==> src/rtl/counter_rate_meter.sv <==
// Windowed rate meter: samples a clk-domain binary counter every WINDOW cycles and
// streams the modular per-window increment with a plausibility flag, running max and overrun.
module counter_rate_meter #(
    parameter int unsigned     BITS      = 32,
    parameter int unsigned     WINDOW    = 1024,
    parameter logic [BITS-1:0] MAX_DELTA = {1'b0, {(BITS-1){1'b1}}}
) (
    input  logic            clk,
    input  logic            rst_n,
    input  logic            en,
    input  logic [BITS-1:0] counter_in,
    input  logic            max_clr,
    output logic            rate_valid,
    input  logic            rate_ready,
    output logic [BITS-1:0] rate_data,
    output logic            rate_err,
    output logic [BITS-1:0] rate_max,
    output logic            overrun
);

    localparam int unsigned  TW         = (WINDOW > 2) ? $clog2(WINDOW) : 1;
    localparam logic [TW-1:0] TIMER_LAST = TW'(WINDOW - 1);

    typedef enum logic {
        IDLE = 1'b0,
        RUN  = 1'b1
    } state_e;

    state_e          state_q, state_d;
    logic [TW-1:0]   timer_q, timer_d;
    logic [BITS-1:0] prev_q, prev_d;
    logic            tick_q, tick_d;
    logic [BITS-1:0] delta_q, delta_d;
    logic            derr_q, derr_d;
    logic            valid_q, valid_d;
    logic [BITS-1:0] data_q, data_d;
    logic            err_q, err_d;
    logic [BITS-1:0] max_q, max_d;
    logic            ovr_q, ovr_d;
    logic [BITS-1:0] sample_delta;

    // State register
    always_ff @(posedge clk or negedge rst_n) begin
        if (!rst_n) begin
            state_q <= IDLE;
        end else begin
            state_q <= state_d;
        end
    end

    // Next-state logic
    always_comb begin
        state_d = state_q;
        case (state_q)
            IDLE:    if (en)  state_d = RUN;
            RUN:     if (!en) state_d = IDLE;
            default: state_d = IDLE;
        endcase
    end

    // Datapath next values: window timer, tick capture, then output/handshake stage
    always_comb begin
        timer_d      = timer_q;
        prev_d       = prev_q;
        tick_d       = 1'b0;
        delta_d      = delta_q;
        derr_d       = derr_q;
        valid_d      = valid_q;
        data_d       = data_q;
        err_d        = err_q;
        max_d        = max_q;
        ovr_d        = ovr_q;
        sample_delta = counter_in - prev_q;

        case (state_q)
            IDLE: begin
                if (en) begin
                    prev_d  = counter_in;
                    timer_d = '0;
                end
            end
            RUN: begin
                if (!en) begin
                    timer_d = '0;
                end else if (timer_q == TIMER_LAST) begin
                    tick_d  = 1'b1;
                    delta_d = sample_delta;
                    derr_d  = (sample_delta > MAX_DELTA);
                    prev_d  = counter_in;
                    timer_d = '0;
                end else begin
                    timer_d = TW'(timer_q + 1'b1);
                end
            end
            default: timer_d = '0;
        endcase

        if (valid_q && rate_ready) valid_d = 1'b0;
        if (max_clr) begin
            max_d = '0;
            ovr_d = 1'b0;
        end
        // A captured tick loads one cycle later; it overrides any coincident clear
        if (tick_q) begin
            valid_d = 1'b1;
            data_d  = delta_q;
            err_d   = derr_q;
            if (valid_q && !rate_ready) ovr_d = 1'b1;
            if (!derr_q && (max_clr || (delta_q > max_q))) max_d = delta_q;
        end
    end

    always_ff @(posedge clk or negedge rst_n) begin
        if (!rst_n) begin
            timer_q <= '0;
            prev_q  <= '0;
            tick_q  <= 1'b0;
            delta_q <= '0;
            derr_q  <= 1'b0;
            valid_q <= 1'b0;
            data_q  <= '0;
            err_q   <= 1'b0;
            max_q   <= '0;
            ovr_q   <= 1'b0;
        end else begin
            timer_q <= timer_d;
            prev_q  <= prev_d;
            tick_q  <= tick_d;
            delta_q <= delta_d;
            derr_q  <= derr_d;
            valid_q <= valid_d;
            data_q  <= data_d;
            err_q   <= err_d;
            max_q   <= max_d;
            ovr_q   <= ovr_d;
        end
    end

    assign rate_valid = valid_q;
    assign rate_data  = data_q;
    assign rate_err   = err_q;
    assign rate_max   = max_q;
    assign overrun    = ovr_q;

endmodule

==> config.mk <==
export PLATFORM = ihp-sg13g2
export DESIGN_NAME = counter_rate_meter
export DESIGN_NICKNAME = d
export VERILOG_FILES = /design/src/rtl/counter_rate_meter.sv
export SDC_FILE = /design/constraint.sdc
export NUM_CORES = 1
export LEC_CHECK = 0
export BUFFER_PORTS_ARGS = -buffer_cell sg13g2_buf_2
export CAP_MARGIN = 10
export CELL_PAD_IN_SITES_DETAIL_PLACEMENT = 1
export CELL_PAD_IN_SITES_GLOBAL_PLACEMENT = 2
export CORE_MARGIN = 20
export CORE_UTILIZATION = 30
export DETAILED_ROUTE_END_ITERATION = 8
export PLACE_DENSITY = 0.64
export SYNTH_ARGS = -nofsm -noshare
export SYNTH_HDL_FRONTEND = slang
export SYNTH_SLANG_ARGS = --single-unit
==> constraint.sdc <==
create_clock -name clk -period 2.5 [get_ports clk]
set_input_delay 0.5 -clock clk [delete_from_list [all_inputs] [get_ports clk]]
set_output_delay 0.5 -clock clk [all_outputs]
set_load 0.005 [all_outputs]
==> results.toml, run 1 <==
[placement]
place.gp.congestion = 0.481
post-place-ws_ns = -0.116
dpl.hpwl_um = 24600
placed_area_um2 = 15300
port_buffers = 103

[synthesis]
synth-seq-area-share_pct = 48.8
synth_top_area_cell = "dfrbpq_1"
syn_avg_cell_area_um2 = 16.7
synth_top_area_share_pct = 48.8
yosys_warnings = 1
netlist-cell-type-count = 30
syn_area_um2 = 14300
ys_ff_latch = 142
postSynthCellCount = 852
ys_top_cells_by_area = "dfrbpq_1, mux2_1, o21ai_1"
syn-num-nets = 889

[floorplanning]
start_util_pct = 31.0
io_pins = 104
num_rows = 56
die_h_um = 258
core_um2 = 46000
dieArea_um2 = 66600
nWellTaps = 0
die_x_um = 258

[clocking]
cts_hold_buf = 0
cts_setup_buffers = 0
cts_tree = "done"
cts_made_buffers = 49
htreeDepth = 5
ctsResizeCount = 0
clock_sinks = 142
clkLatencyLatePin_ns = 0.38
clkTransAtPathRegs_ns = 0.03
cts_root_buf = "buf_8"
clockBufferDepth = 3

[routing]
route.detailed.drc = 0
ant_nets = 0
drt_wl_total_um = 31800
first_iter_violations = 185
wl_metal2_um = 16100
route.metal3.wl_um = 15600
drt-vias-per-instance = 5.97
post_drt_wl_per_cell_um = 30.6
wl_metal4_um = 27
drt-pass1-iter-count = 4
vias = 6189

[flow_run]
drv_cap = 0

[timing]
maxSlewHeadroom_pct = 87.0
worstMarginPinSlew_ns = 0.327
min_period_ns = 2.20
clock.fmax_mhz = 455
drv_fanout = 1
rsz0062_at_grt = "no"
final_hold_viol_count = 0
setup_ws_ns = 0.302
setup_violations = 0
final-max-slew-violation-count = 0
fin_crit_sh_pct = 87.9
clock_skew_ns = 0.0159

[layout]
drive_gt1_share_pct = 16.3
num_antenna_cells = 0
nets = 1062
area_delta_synth_final_pct = 18.7
stdcell_area_um2 = 16900

[worst_setup_path]
critical_path_arrival_ns = 2.46
crit_fanout = 4
end_kind = "flip-flop"
start_kind = "flip-flop"
path_class = "flip-flop to flip-flop"
crit_required_ns = 2.76

[outcome]
violations = "fanout limit"
outcome = "finished, violations left"

[pwr]
p_leak_nw = 1840
vdd_drop_max_mv = 10.7
p_total_mw = 6.54
p_per_area_nw_per_um2 = 386

[grt]
grt_overflow = 0
grt_usage_pct = 6.38
grt_pass1_wl_um = 48300
antenna_found_initial = 0
grt_pass1_vias = 6872
grt_start_max_net_pins = 17

[worst_hold_path]
min_path_type = "primary input to flip-flop"
==> cell type report <==
| cell class | instances | area, um2 |
|---|---|---|
| flip-flops and latches | 142 | 6960 |
| fillers | 3181 | 29100 |
| clock inverters | 14 | 76.2 |
| repair buffers | 170 | 1440 |
| multi-input cells | 614 | 6690 |
| clock buffers | 49 | 1500 |
| inverters | 48 | 267 |
==> cells in the mapped netlist <==
master / number
nor2_1: 54
mux2_1: 88
nor3_2: 1
a21oi_1: 38
nand2_1: 86
buf_1: 37
or3_1: 1
a22oi_1: 6
inv_4: 1
nor3_1: 12
or2_1: 5
nand4_1: 5
nor2b_1: 57
buf_4: 2
a221oi_1: 12
or4_1: 1
buf_2: 9
o21ai_1: 100
and3_2: 1
nand2b_1: 36
inv_1: 47
xnor2_1: 38
xor2_1: 30
dfrbpq_1: 142
a21o_1: 11
and2_1: 7
nor2b_2: 1
nand3b_1: 3
nor4_1: 9
nand3_1: 12
==> logic make-up after synthesis <==
group           Yosys count  synth area share (%)
simple gates            291                  17.1
xor+xnor                 68                  6.92
mux                      88                  11.2
compound gates          167                  11.4
buf+inv                  96                  4.53
flops                   142                  48.8
==> metrics by stage <==
step	util (%)	TNS, ns	std cells	hold WS [ns]
after floorplan	-	0	852	0.262
after global placement	33.3	-0.252	974	0.280
after detailed placement	33.3	-0.486	974	0.288
after CTS	36.7	0	1037	0.233
after global routing	36.8	0	1037	0.240
final	36.8	0	1037	0.256
==> critical path, stage by stage (launching register included) <==
cell and delay (ns):
dfrbpq_1 0.21, nor2b_2 0.14, o21ai_1 0.10, a21o_1 0.18, a21o_1 0.14, a221oi_1 0.26
a221oi_1 0.23, nor4_2 0.21, o21ai_1 0.13, a221oi_1 0.19, nor3_2 0.09, or4_1 0.16
nand3_1 0.04
==> sequential cells by signal, indices dropped and copies added (netlist names) <==
| register | cells |
|---|---|
| tick_q | 1 |
| overrun | 1 |
| rate_valid | 1 |
| rate_max | 32 |
| prev_q | 32 |
| timer_q | 10 |
| state_q | 1 |
| delta_q | 32 |
| rate_data | 32 |
==> cell usage in the layout, fill, tap and decap left out, drive strengths merged, types with 30 or more instances in the layout <==
cell type	count
dfrbpq	142
xor2	30
o21ai	100
mux2	88
a21oi	38
inv	62
xnor2	38
buf	219
nor2	54
nand2b	36
nand2	86
nor2b	58
==> where the power goes <==
group	switching (mW)	total, mW	internal, mW
Sequential	0.0499	3.20	3.15
Combinational	0.315	0.554	0.239
Clock	0.870	2.79	1.91
==> layer usage <==
metal	vias up	part of all wire (%)	track usage (%)
Metal4	0	0.085	0
Metal2	2846	51	14.5
Metal3	14	49	11.3
Metal5	-	0	0
Metal1	3329	-	-
==> final timing paths <==
path                       cells past startpoint           end       from  slack, ns
max in group asynchronous                      4    timer_q[5]      rst_n       1.39
min in group asynchronous                      1  rate_max[17]      rst_n       0.44
hold / removal                                 1       state_q         en       0.26
setup reg to reg                              12   delta_q[29]  prev_q[0]       0.30
hold reg to reg                                2       overrun    overrun       0.29
setup / recovery                              12   delta_q[29]  prev_q[0]       0.30
No activity file was read; power rests on OpenSTA's default activity.
==> run 2: changes to the inputs <==
Settings changed: ABC_AREA set to 0, PLACE_DENSITY 0.64 to 0.62.
==> run 2 against run 1 <==
  * The run still ends with fanout limit unresolved
  * Clock power is essentially flat
  * Critical endpoint unchanged
  * Sequential share of layout area is essentially flat
  * Worst setup slack gained 0.0076 ns
  * Sequential power is essentially flat
  * Largest power group unchanged
  * Design area is essentially flat
  * Maximum frequency grew 0.35%
  * Final cell count grew 0.19%
  * Worst hold slack lost 0.0036 ns
  * Via count shrank 0.63%
  * Sequential cell count is the same
  * First-iteration DRC count shrank 30%
  * Register-to-register slack is essentially flat
==> results.toml, run 2 (same netlist as run 1, synthesis figures left out) <==
[pwr]
sw_frac_of_total_pct = 18.8
p_int_mw = 5.30
vdd_drop_max_mv = 18.1
pwr-share-seq_pct = 49.0
p_leak_nw = 1830
p_comb_share_pct = 8.5
p_per_area_nw_per_um2 = 385
p_total_mw = 6.53
power.switching_mw = 1.23
pwr-share-clk_pct = 42.5

[floorplanning]
start_util_pct = 31.0
num_rows = 56
core_um2 = 46000
die_x_um = 258
die_h_um = 258
nWellTaps = 0
io_pins = 104
dieArea_um2 = 66600

[worst_setup_path]
crit_required_ns = 2.75
path_class = "flip-flop to flip-flop"
critPathMaxStageDelay_ns = 0.27
r2r_cells = 13
rr_endpoint = "delta_q[29]"
critical_path_arrival_ns = 2.44
startpoint = "prev_q[7]"
slowest_stage = "nor4_1"
end_kind = "flip-flop"
crit_chain = "nor2b_1 -> a221oi_1 -> o21ai_1 -> a21o_1 -> a221oi_1 -> buf_1 -> a221oi_1 -> nor4_1 -> o21ai_1 -> a221oi_1 -> nor3_2 -> or4_1 -> nand3_1"
crit_fanout = 6
start_kind = "flip-flop"
r2r_setup_slack_ns = 0.31
cpMostUsedCell = "a221oi_1"
timing.rr.start = "prev_q[7]"

[clocking]
clkTransAtPathRegs_ns = 0.03
cts_made_buffers = 49
clkLatencyLatePin_ns = 0.37
clockBufferDepth = 3
cts_root_buf = "buf_8"
cts_setup_buffers = 0
cts_hold_buf = 0
cts_tree = "done"
ctsResizeCount = 0
clock_sinks = 142
htreeDepth = 5

[layout]
area_delta_synth_final_pct = 18.8
utilization_pct = 36.8
num_antenna_cells = 0
fill_cells = 3211
final_common_cell = "dfrbpq_1"
drive_gt1_share_pct = 15.9
final_cell_mix = "dfrbpq_1, buf_2, o21ai_1"
nets = 1064

[grt]
grt_overflow = 0
grt_pass1_vias = 6871
grt_usage_pct = 6.26
grt_start_max_net_pins = 17
grt_pass1_wl_um = 47700
antenna_found_initial = 0

[placement]
port_buffers = 103
post-place-ws_ns = -0.0501
place.gp.congestion = 0.485
dpl.hpwl_um = 24400

[timing]
setup_ws_ns = 0.310
clock.fmax_mhz = 457
rsz0062_at_grt = "no"
drv_fanout = 1
final-max-slew-violation-count = 0
worstMarginPinSlew_ns = 0.346
finalSetupTns_ns = 0
clock_skew_ns = 0.0110
fin_crit_sh_pct = 87.6
maxSlewHeadroom_pct = 86.2
setup_violations = 0
min_period_ns = 2.19
final_hold_viol_count = 0

[routing]
drt-pass1-iter-count = 4
route.detailed.drc = 0
first_iter_violations = 130
post_drt_wl_per_cell_um = 29.7
drt_wl_total_um = 30800
vias = 6150
drt-vias-per-instance = 5.92
ant_nets = 0

[flow_run]
drv_cap = 0

[worst_hold_path]
hold_depth = 1
min_path_type = "primary input to flip-flop"
hold-path-endpoint = "state_q"
min_from = "en"

[outcome]
violations = "fanout limit"
outcome = "finished, violations left"
## run 2: power by group through the flow
| stage | Clock [mW] | Sequential [mW] | Combinational (mW) |
|---|---|---|---|
| 6_report | 2.78 | 3.20 | 0.555 |
| 5_1_grt | 2.94 | 3.20 | 0.636 |
| 4_1_cts | 2.82 | 3.20 | 0.571 |
| 3_5_place_dp | 0 | 3.22 | 0.569 |
| 3_3_place_gp | 0 | 3.22 | 0.567 |
| 2_1_floorplan | 0 | 3.21 | 0.387 |
## run 2: stage by stage
step,hold WS [ns],instance area [um2],std cells
6_report,0.252,16900,1039
4_1_cts,0.238,16900,1039
5_1_grt,0.225,16900,1039
3_3_place_gp,0.279,15300,976
3_5_place_dp,0.287,15300,976
2_1_floorplan,0.262,14300,852
## run 2: layout make-up
| cell class | instances | area [um2] | area share [%] |
|---|---|---|---|
| Sequential cell | 142 | 6960 | 41.1 |
| Multi-Input combinational cell | 614 | 6670 | 39.4 |
| Clock buffer | 49 | 1500 | 8.88 |
| Timing Repair Buffer | 172 | 1460 | 8.64 |
| Inverter | 48 | 267 | 1.57 |
| Clock inverter | 14 | 76.2 | 0.450 |
## run 2: worst max-delay path by stage
stage / endpoint / cells after the start
after global placement: delta_q[30] / 14
after CTS: rate_max[19] / 12
after floorplan: delta_q[29] / 13
after detailed placement: delta_q[29] / 14
after global routing: delta_q[29] / 13
final: delta_q[29] / 13
## run 2: routing by layer
layer / GRT usage (%) / up-vias / routed length (um) / share of wire (%)
Metal1: - / 3338 / - / -
Metal3: 11.4 / 10 / 15500 / 50
Metal2: 13.8 / 2802 / 15200 / 49
Metal5: 0 / - / 0 / 0
Metal4: 0 / 0 / 135 / 0.44
## run 2: worst max-delay path, delay by kind of cell (launching register included)
kind	cells	cell delay (ns)
AO/OA/AOI/OAI	7	1.05
AND/OR/NAND/NOR	5	0.64
flip-flops	1	0.24
buffers and inverters	1	0.14
